==> config.mk <==
export PLATFORM = ihp-sg13g2
export DESIGN_NAME = fwd_hazard_unit
export DESIGN_NICKNAME = d
export VERILOG_FILES = /design/src/rtl/fwd_hazard_unit.sv
export SDC_FILE = /design/constraint.sdc
export NUM_CORES = 1
export LEC_CHECK = 0
export ABC_AREA = 1
export BUFFER_PORTS_ARGS = -buffer_cell sg13g2_buf_2
export CORE_UTILIZATION = 34
export DETAILED_ROUTE_END_ITERATION = 10
export REMOVE_ABC_BUFFERS = 1
export SLEW_MARGIN = 30
export SYNTH_ARGS = -nofsm -noshare
export SYNTH_HDL_FRONTEND = slang
export SYNTH_SLANG_ARGS = --single-unit
==> constraint.sdc <==
create_clock -name clk -period 0.86 [get_ports clk]
set_input_delay 0.129 -clock clk [delete_from_list [all_inputs] [get_ports clk]]
set_output_delay 0.129 -clock clk [all_outputs]
set_load 0.005 [all_outputs]
==> src/rtl/fwd_hazard_unit.sv <==
// EX-stage forwarding and load-use hazard unit with an in-flight destination tag pipeline.
// Optional stall counter (stall_cnt, cnt_clr) is built when FWD_HAZARD_PERF_EN is defined.
module fwd_hazard_unit #(
  parameter int REG_AW    = 5,
  parameter int FWD_DEPTH = 2,
  parameter int LOAD_LAT  = 1,
  localparam int SELW     = ($clog2(FWD_DEPTH + 1) > 1) ? $clog2(FWD_DEPTH + 1) : 1
) (
  input  logic              clk,
  input  logic              rst_n,
  input  logic              id_valid,
  input  logic [REG_AW-1:0] id_rs,
  input  logic [REG_AW-1:0] id_rt,
  input  logic              id_use_rs,
  input  logic              id_use_rt,
  input  logic [REG_AW-1:0] id_dest,
  input  logic              id_regwrite,
  input  logic              id_memread,
  input  logic              flush,
  output logic              stall_o,
  output logic              bubble_o,
`ifdef FWD_HAZARD_PERF_EN
  input  logic              cnt_clr,
  output logic [31:0]       stall_cnt,
`endif
  output logic [SELW-1:0]   fwd_a,
  output logic [SELW-1:0]   fwd_b
);

  typedef struct packed {
    logic              v;
    logic              wr;
    logic              ld;
    logic [REG_AW-1:0] dest;
  } tag_t;

  // Entry 0 is the instruction in EX; entry k is post-EX stage k.
  tag_t              tags [FWD_DEPTH+1];
  logic [REG_AW-1:0] ex_rs;
  logic [REG_AW-1:0] ex_rt;

  logic haz_rs;
  logic haz_rt;
  logic issue;

  // NOTE: every combinational output gets a default before any conditional
  // assignment, so no path leaves it unassigned and no latch is inferred.
  always_comb begin
    haz_rs = 1'b0;
    haz_rt = 1'b0;
    // Only loads younger than LOAD_LAT are still unable to forward their data.
    for (int j = 0; j < LOAD_LAT; j++) begin
      if (tags[j].v && tags[j].ld && tags[j].wr) begin
        if (tags[j].dest == id_rs) haz_rs = 1'b1;
        if (tags[j].dest == id_rt) haz_rt = 1'b1;
      end
    end
    haz_rs = haz_rs && id_use_rs && id_valid && (id_rs != '0);
    haz_rt = haz_rt && id_use_rt && id_valid && (id_rt != '0);
  end

  assign stall_o  = (haz_rs || haz_rt) && !flush;
  assign bubble_o = stall_o || flush;
  assign issue    = id_valid && !stall_o && !flush;

  // Walk from the oldest stage to the youngest so the lowest k is the last writer.
  always_comb begin
    fwd_a = '0;
    fwd_b = '0;
    for (int k = FWD_DEPTH; k >= 1; k--) begin
      if (tags[k].v && tags[k].wr && (!tags[k].ld || (k > LOAD_LAT))) begin
        if ((ex_rs != '0) && (tags[k].dest == ex_rs)) fwd_a = SELW'(k);
        if ((ex_rt != '0) && (tags[k].dest == ex_rt)) fwd_b = SELW'(k);
      end
    end
  end

  // NOTE: the tag array is control state, not storage; every entry is reset so
  // no stale valid bit can raise a hazard or a forward after reset release.
  always_ff @(posedge clk or negedge rst_n) begin
    if (!rst_n) begin
      for (int k = 0; k <= FWD_DEPTH; k++) tags[k] <= '0;
      ex_rs <= '0;
      ex_rt <= '0;
    end else begin
      // NOTE: non-blocking assignments let each entry take the previous
      // entry's old value, giving a true shift register regardless of order.
      for (int k = 1; k <= FWD_DEPTH; k++) tags[k] <= tags[k-1];
      if (issue) begin
        tags[0] <= '{v: 1'b1, wr: id_regwrite, ld: id_memread, dest: id_dest};
        ex_rs   <= id_rs;
        ex_rt   <= id_rt;
      end else begin
        tags[0] <= '0;
        ex_rs   <= '0;
        ex_rt   <= '0;
      end
    end
  end

`ifdef FWD_HAZARD_PERF_EN
  always_ff @(posedge clk or negedge rst_n) begin
    if (!rst_n) begin
      stall_cnt <= '0;
    end else if (cnt_clr) begin
      stall_cnt <= '0;
    end else if (stall_o && (stall_cnt != '1)) begin
      stall_cnt <= stall_cnt + 32'd1;
    end
  end
`endif

endmodule

Word-level counts from Yosys, hierarchy flattened
Cells that the tools add are included.
- register bits after elaboration: 33
- latch bits: 0
- RAM bits: 0
- bits in read-only memories: 0
- logic and storage cells: 61
- memories: 0
- $add $sub $neg: 0
- multipliers: 0
- divide/modulo/power cells: 0
- order comparisons: 0
- eq/ne operators: 6
- shifts and indexed selects: 0
- multiplexer cells: 15
- bitwise operators: 0
- reductions and logical operators: 27
- operators with widths (kind ; count):
    equality test 5 bit ; 6
    nonzero test 5 bit ; 4
    logical AND 1 bit ; 18
    two-way mux 2 bit ; 8
    two-way mux 5 bit ; 2
    two-way mux 8 bit ; 1
    two-way mux 1 bit ; 4
    zero test 1 bit ; 3
    logical OR 1 bit ; 2

Longest topological paths before layout
Gate-level depths: netlist of the first run.
- depth after elaboration: 12
- depth in mapped cells: 12

Least setup slack after synthesis of the first run
No wires, ideal clock.
- kind: reg2reg
- from: register tags[16] in the netlist's numbering
- to: register ex_rs[2]
- arrival time: 0.806 ns
- data required time: 0.742 ns
- slack: -0.064 ns
- stages on the path, launching flop included: 13
- buffers on the path: 2
- period minus slack after synthesis: 0.924 ns
- cell sequence: dfrbpq_1 > inv_2 > nor2_1 > nor2_1 > nand2_1 > nor2_1 > nand3_1 > nand2_1 > nand2_2 > nand3_1 > buf_8 > buf_16 > nor2b_2
- longest elaborated chain between the ends: 12
- elaborated cells between the ends (all ways): 18
- ends and longest elaborated chain (item ; RTL line ; RTL):
    start, declared ; 38 ; tag_t tags [FWD_DEPTH+1];
    equality test 5 bit (on tied branches) ; 54, 55 ;
    two-way mux 1 bit (on tied branches) ; 54, 55 ;
    two-way mux 1 bit ; 53 ; if (tags[j].v && tags[j].ld && tags[j].wr) begin
    logical AND 1 bit (on tied branches) (3 in series) ; 58, 59 ;
    logical OR 1 bit (*) ; 62 ; assign stall_o = (haz_rs || haz_rt) && !flush;
    logical AND 1 bit (*) ; 62 ;
    zero test 1 bit (*) ; 64 ; assign issue = id_valid && !stall_o && !flush;
    logical AND 1 bit (*) (2 in series) ; 64 ;
    two-way mux 5 bit (*) ; 89 ; if (issue) begin
    end signal, assigned ; 91 ; ex_rs <= id_rs;
    end, declared ; 39 ; logic [REG_AW-1:0] ex_rs;
Every way passes the cells marked *; elsewhere a longest branch is shown, timed or not.

Worst setup path after layout of the first run
- from: register tags[18] in the netlist's numbering
- to: output port bubble_o
- longest elaborated chain between the ends: 9
- elaborated cells between the ends (all ways): 15
- ends and longest elaborated chain (item ; RTL line ; RTL):
    equality test 5 bit (on tied branches) ; 54, 55 ;
    two-way mux 1 bit (on tied branches) ; 54, 55 ;
    two-way mux 1 bit ; 53 ;
    logical AND 1 bit (on tied branches) (3 in series) ; 58, 59 ;
    logical OR 1 bit (*) ; 62 ;
    logical AND 1 bit (*) ; 62 ;
    logical OR 1 bit (*) ; 63 ; assign bubble_o = stall_o || flush;
    end, declared ; 21 ; output logic bubble_o,
Marks and branches as above.

==> impl_metrics.py, run 1 <==
metrics = {
    "status": {
        "status": "finished, violations left",
        "violations": "setup timing",
    },
    "placement": {
        "place_ws_ps": -245.0,
        "place.detailed.hpwl_um": 3719,
        "port-buffer-count": 28,
        "place.gp.congestion": 0.4772,
        "place_inst": 233,
    },
    "logic_synthesis": {
        "synth_cell_types": 23,
        "syn_inst": 161,
        "synth.ff_latch_count": 33,
        "synth_area_mm2": 0.002896,
        "synth_warnings": 1,
        "ys_seq_area_frac": 0.5583,
        "syn_avg_cell_area_um2": 17.99,
    },
    "detailed_routing": {
        "drt-total-wl_um": 4913,
        "drc_errors": 0,
        "via_count": 1235,
        "detail_route.vias_per_cell": 4.768,
        "drtIter0Drc": 38,
        "routedWlPerCell_um": 18.97,
        "firstDrtPassIters": 4,
        "drtAntennaViolNets": 0,
    },
    "sta": {
        "setup_tns_ps": -5579,
        "fin_worst_skew_ps": 4.838,
        "finalSetupViolCount": 24,
        "fin_ws_ps": -362.7,
        "fmax_mhz": 817.9,
        "slew_headroom": 0.9208,
        "drv_slew": 0,
        "drv_fanout": 0,
        "finalHoldViolCount": 0,
        "post-route-period-util": 1.422,
        "rsz0062_at_grt": "yes",
        "tightest_slew_ps": 198.6,
        "period_needed_ps": 1223,
    },
    "worst_hold_path": {
        "min_path_cells": 2,
        "worstHoldStart": "id_dest[1]",
        "whs_endpoint": "tags[17]",
        "min_path_type": "primary input to flip-flop",
    },
    "grt": {
        "grt_busiest_layer": "Metal2",
        "grtUsagemetal4": 0,
        "grt_usage": 0.04361,
        "metal3_usage": 0.05931,
        "antenna_found_initial": 0,
        "metal2_usage": 0.1232,
        "grt_pass1_wl_um": 7552,
        "grt-ovfl-total": 0,
        "grt_start_max_net_pins": 9,
        "grt_pass1_vias": 1261,
    },
    "floorplanning": {
        "rows": 24,
        "initial_utilization": 0.3482,
        "core_mm2": 0.008317,
        "die_area_mm2": 0.01620,
        "ios": 29,
        "die_height_um": 127.3,
        "n_tap_cell": 0,
        "chipWidth_um": 127.3,
    },
    "clock_tree": {
        "cts_buffers": 9,
        "cts_tree": "built",
        "cts.sinks": 33,
        "clockBufferDepth": 2,
        "clkSlewWorstSetupHoldPaths_ps": 40,
        "hold_buffers": 0,
        "htree_num_levels": 3,
        "ctsRootBufferMaster": "buf_4",
        "clk_latency_ps": 220,
    },
    "setup_path": {
        "max_stage_delay_ps": 200,
        "r2r_cells": 11,
        "cp-end-kind": "output pin",
        "crit_chain": "buf_2 > nand2_1 > nand3_1 > nor2_1 > nand3_1 > nand2_1 > nand2_2 > buf_8 > nand2_2 > buf_2",
        "crit_type": "flip-flop to output pin",
        "reg2reg_from": "tags[18]",
        "reg2reg_slack_ps": -230,
        "required_ps": 730,
        "cp-start-kind": "flip-flop",
        "cp_slowest_cell": "dfrbpq_2",
        "worstPathMaxFanout": 4,
        "r2r-end": "ex_rt[4]",
        "arrival_ps": 1090,
    },
    "finish": {
        "fin_nets": 277,
        "utilization": 0.4627,
        "drive_gt1_frac": 0.3668,
        "syn_to_final_growth_pct": 32.89,
        "nFillCells": 514,
        "finalNonFillerCells": 259,
        "n_antenna_cell": 0,
    },
    "pwr": {
        "finalPower_w": 0.003228,
        "p_leak_nw": 298.9,
        "peakVddDrop_uv": 13240,
        "p_per_area_mw_per_mm2": 838.9,
    },
    "flow_run": {
        "maxCapViolations": 0,
    },
}
## layout make-up
class / instances / area [um2] / share of cell area
repair buffers: 84 / 742.1 / 0.1928
inverters: 19 / 123.4 / 0.03206
clock inverters: 7 / 38.10 / 0.009901
clock buffers: 9 / 130.6 / 0.03395
multi-input cells: 107 / 1187 / 0.3083
flip-flops and latches: 33 / 1628 / 0.4229
## worst max-delay path by stage
stage / from / to / slack (ps) / cells after the start
floorplan: tags[16] / ex_rs[0] / -400 / 10
global placement: id_rs[2] / ex_rs[1] / -210 / 11
detailed placement: id_rs[2] / ex_rs[1] / -250 / 11
CTS: tags[13] / fwd_a[0] / -330 / 7
global route: tags[17] / bubble_o / -450 / 9
finish: tags[18] / bubble_o / -360 / 10
## where the power goes
part | switching [W] | internal [W] | total (W)
registers | 0.0000285 | 0.00214 | 0.00217
clock network | 0.000367 | 0.000407 | 0.000774
logic | 0.000128 | 0.000154 | 0.000283
total | 0.000524 | 0.00270 | 0.00323
## through the flow
step	area (um2)	hold WS, ps
after floorplan	2827	193.2
after global placement	3435	196.8
after detailed placement	3435	196.0
after CTS	3756	57.07
after global routing	3848	40.30
final	3848	67.51
## layout by cell type, fill, tap and decap left out
cell type	Yosys	routed
inv_4	0	2
a22oi_1	2	2
dfrbpq_1	33	27
buf_2	0	33
nor2_2	5	9
nor4_2	0	5
nor3_1	1	1
nand3_1	8	8
nor4_1	7	2
dfrbpq_2	0	6
buf_4	0	10
a221oi_1	2	2
inv_2	5	5
buf_8	1	4
nand2_2	6	8
nand2b_1	4	4
o21ai_1	2	2
nor2b_2	9	11
xor2_1	8	8
a21oi_1	3	2
buf_1	0	46
a21oi_2	0	1
nor2_1	12	8
nand2_1	16	14
xnor2_1	8	8
nor2b_1	10	8
nand2b_2	1	1
inv_1	14	19
nand4_1	3	3
## synthesized netlist by cell type (all sizes together)
master	count	area share
dfrbpq	33	0.56
nand2	22	0.063
inv	19	0.039
nor2b	19	0.071
nor2	17	0.049
nand3	8	0.025
xnor2	8	0.040
xor2	8	0.040
nor4	7	0.026
nand2b	5	0.018
a21oi	3	0.0094
nand4	3	0.011
a221oi	2	0.010
a22oi	2	0.0075
buf	2	0.024
o21ai	2	0.0063
nor3	1	0.0031
## logic make-up after synthesis
family | share of synthesized area
AOI/OAI and AO/OA | 0.03318
xor gates and xnor gates | 0.08020
buffers and inverters | 0.06266
DFF | 0.5583
and+or+nand+nor | 0.2657
## critical path: cells and delay by family (launching register included)
| kind | cells | cell delay [ps] |
|---|---|---|
| buffers and inverters | 3 | 240 |
| flip-flops | 1 | 200 |
| AND/OR/NAND/NOR | 7 | 430 |
## flip-flops by register name (all words and copies together), names as in the netlist
signal and cells:
ex_rs 5, ex_rt 5, tags 23
## what timing repair did
action                                  CTS  global route
cloned                                    0             0
setup buffers                             6             4
gates resized for setup                  18            15
endpoints found under the setup margin   24            24
pin swaps                                 3             9
## metal layers
metal	routed length (um)	share of wire
Metal2	3074	0.63
Metal3	1770	0.36
Metal4	68	0.014
Metal5	0	0
(Power assumes the default switching activity.)
==> run 2, diff against run 1 <==
PLACE_DENSITY_LB_ADDON = 0.2   (was not set)
clock period = 1.3 ns   (was 0.86 ns; I/O delays follow)
==> run 2 against run 1 <==
The flow now finishes without violations. Design area fell by 9.8%. Register-to-register slack improved by 370 ps. Critical path depth fell by 2. Critical endpoint is now fwd_a[1]. Largest cell class unchanged. Largest power group unchanged.
==> impl_metrics.py, run 2 (synthesis results as in run 1) <==
metrics = {
    "status": {
        "status": "finished, final reports clean",
    },
    "floorplanning": {
        "die_area_mm2": 0.01620,
        "initial_utilization": 0.3482,
        "n_tap_cell": 0,
        "die_height_um": 127.3,
        "core_mm2": 0.008317,
        "rows": 24,
        "ios": 29,
        "chipWidth_um": 127.3,
    },
    "placement": {
        "place.gp.congestion": 0.5038,
        "place_ws_ps": 143.0,
        "port-buffer-count": 28,
        "place.detailed.hpwl_um": 3959,
        "place_inst": 196,
    },
    "clock_tree": {
        "clk_latency_ps": 210,
        "cts_tree": "built",
        "cts.sinks": 33,
        "clkSlewWorstSetupHoldPaths_ps": 40,
        "htree_num_levels": 3,
        "hold_buffers": 0,
        "clockBufferDepth": 2,
        "ctsRootBufferMaster": "buf_4",
        "cts_buffers": 9,
    },
    "finish": {
        "layout_commonest_cell": "buf_2",
        "fin_nets": 238,
        "drive_gt1_frac": 0.3818,
        "top_register": "tags",
        "syn_to_final_growth_pct": 19.86,
        "largestRegisters": "tags x23, ex_rs x5, ex_rt x5",
        "finalNonFillerCells": 220,
        "largest_reg_flops": 23,
        "n_antenna_cell": 0,
        "final_cell_mix": "buf_2 (30), dfrbpq_1 (27), inv_1 (19), buf_1 (15), nand2_1 (14)",
    },
    "detailed_routing": {
        "drc_errors": 0,
        "via_count": 1213,
        "drt-total-wl_um": 5000,
        "drtIter0Drc": 61,
        "detail_route.vias_per_cell": 5.514,
        "firstDrtPassIters": 4,
        "routedWlPerCell_um": 22.73,
        "drtAntennaViolNets": 0,
    },
    "worst_hold_path": {
        "min_path_type": "primary input to flip-flop",
        "min_path_cells": 2,
    },
    "pwr": {
        "p_per_area_mw_per_mm2": 605.2,
        "seqPwrFrac": 0.685,
        "p_clk_frac": 0.241,
        "finalPower_w": 0.002101,
        "peakVddDrop_uv": 1876,
        "power_frac_comb": 0.074,
        "p_int_w": 0.001764,
        "p_leak_nw": 316.5,
        "switching_share": 0.1600,
        "p_sw_w": 0.0003361,
    },
    "sta": {
        "slew_headroom": 0.9092,
        "post-route-period-util": 0.9999,
        "fin_ws_ps": 0.1464,
        "finalSetupViolCount": 0,
        "finalHoldViolCount": 0,
        "fin_worst_skew_ps": 3.496,
        "fmax_mhz": 769.3,
        "drv_slew": 0,
        "period_needed_ps": 1300,
        "rsz0062_at_grt": "yes",
        "tightest_slew_ps": 227.6,
        "drv_fanout": 0,
    },
    "setup_path": {
        "crit_type": "flip-flop to output pin",
        "worstPathMaxFanout": 3,
        "r2r_cells": 12,
        "cp-end-kind": "output pin",
        "cp-start-kind": "flip-flop",
        "required_ps": 1110,
        "arrival_ps": 1100,
    },
    "grt": {
        "grt_pass1_wl_um": 7711,
        "grt_start_max_net_pins": 9,
        "grt-ovfl-total": 0,
        "grt_usage": 0.04541,
        "antenna_found_initial": 0,
        "grt_pass1_vias": 1233,
    },
    "flow_run": {
        "maxCapViolations": 0,
    },
}
run 2: cell count changes in the layout (fill, tap and decap cells not counted):
cell / previous run / this run
nor2_2: 9 / 7
a21oi_2: 1 / 2
buf_1: 46 / 15
a21oi_1: 2 / 1
inv_4: 2 / 0
buf_4: 10 / 9
nor2_1: 8 / 10
nor2b_1: 8 / 10
buf_8: 4 / 0
nor2b_2: 11 / 9
buf_2: 33 / 30
inv_2: 5 / 7
run 2: routing by layer:
metal | GRT usage | routed length (um) | vias up
Metal5 | 0 | 0 | -
Metal4 | 0 | 22 | 0
Metal3 | 0.06849 | 2073 | 10
Metal2 | 0.1194 | 2904 | 543
Metal1 | - | - | 660
run 2: critical path, stage by stage (launching register included):
cell and delay [ps]:
dfrbpq_1 170, inv_1 30, nand3_1 140, buf_1 120, nor2_2 60, nand4_1 130, nor4_2 120, nor2_1 50
buf_2 80
run 2: layout make-up:
| cell class | count | area (um2) |
|---|---|---|
| clock inverter | 7 | 38.10 |
| multi-input combinational | 107 | 1178 |
| inverter | 19 | 116.1 |
| timing repair buffer | 45 | 381.0 |
| fill | 525 | 4846 |
| sequential | 33 | 1628 |
| clock buffer | 9 | 130.6 |
run 2: per-stage QoR:
stage	cell area [um2]	hold slack, ps	utilization	TNS (ps)
finish	3471	139.7	0.4173	0
global route	3471	109.3	0.4173	-194.9
CTS	3319	126.3	0.3990	0
detailed placement	3150	197.1	0.3787	0
global placement	3150	196.6	0.3787	0
floorplan	2827	193.2	-	0
run 2: final timing paths:
path	endpoint	slack, ps	startpoint
worst max-delay path	fwd_a[1]	0.1	tags[13]
worst min-delay path	tags[19]	140	id_dest[3]
worst max register to register	ex_rt[0]	140	tags[16]
worst min register to register	tags[13]	210	tags[21]
max in group asynchronous	ex_rs[2]	820	rst_n
min in group asynchronous	tags[12]	200	rst_n
run 2: timing repair:
item                                    CTS  global route
endpoints found under the hold margin     0             0
gates resized for setup                   0            19
setup buffers                             0             8
endpoints found under the setup margin    0             6
run 2: power groups by stage:
stage / sequential (W) / clock, W / combinational [W]
after floorplan: 0.00144 / 0 / 0.0000818
after global placement: 0.00145 / 0 / 0.000138
after detailed placement: 0.00145 / 0 / 0.000142
after CTS: 0.00144 / 0.000525 / 0.000143
after global routing: 0.00144 / 0.000576 / 0.000171
final: 0.00144 / 0.000507 / 0.000155
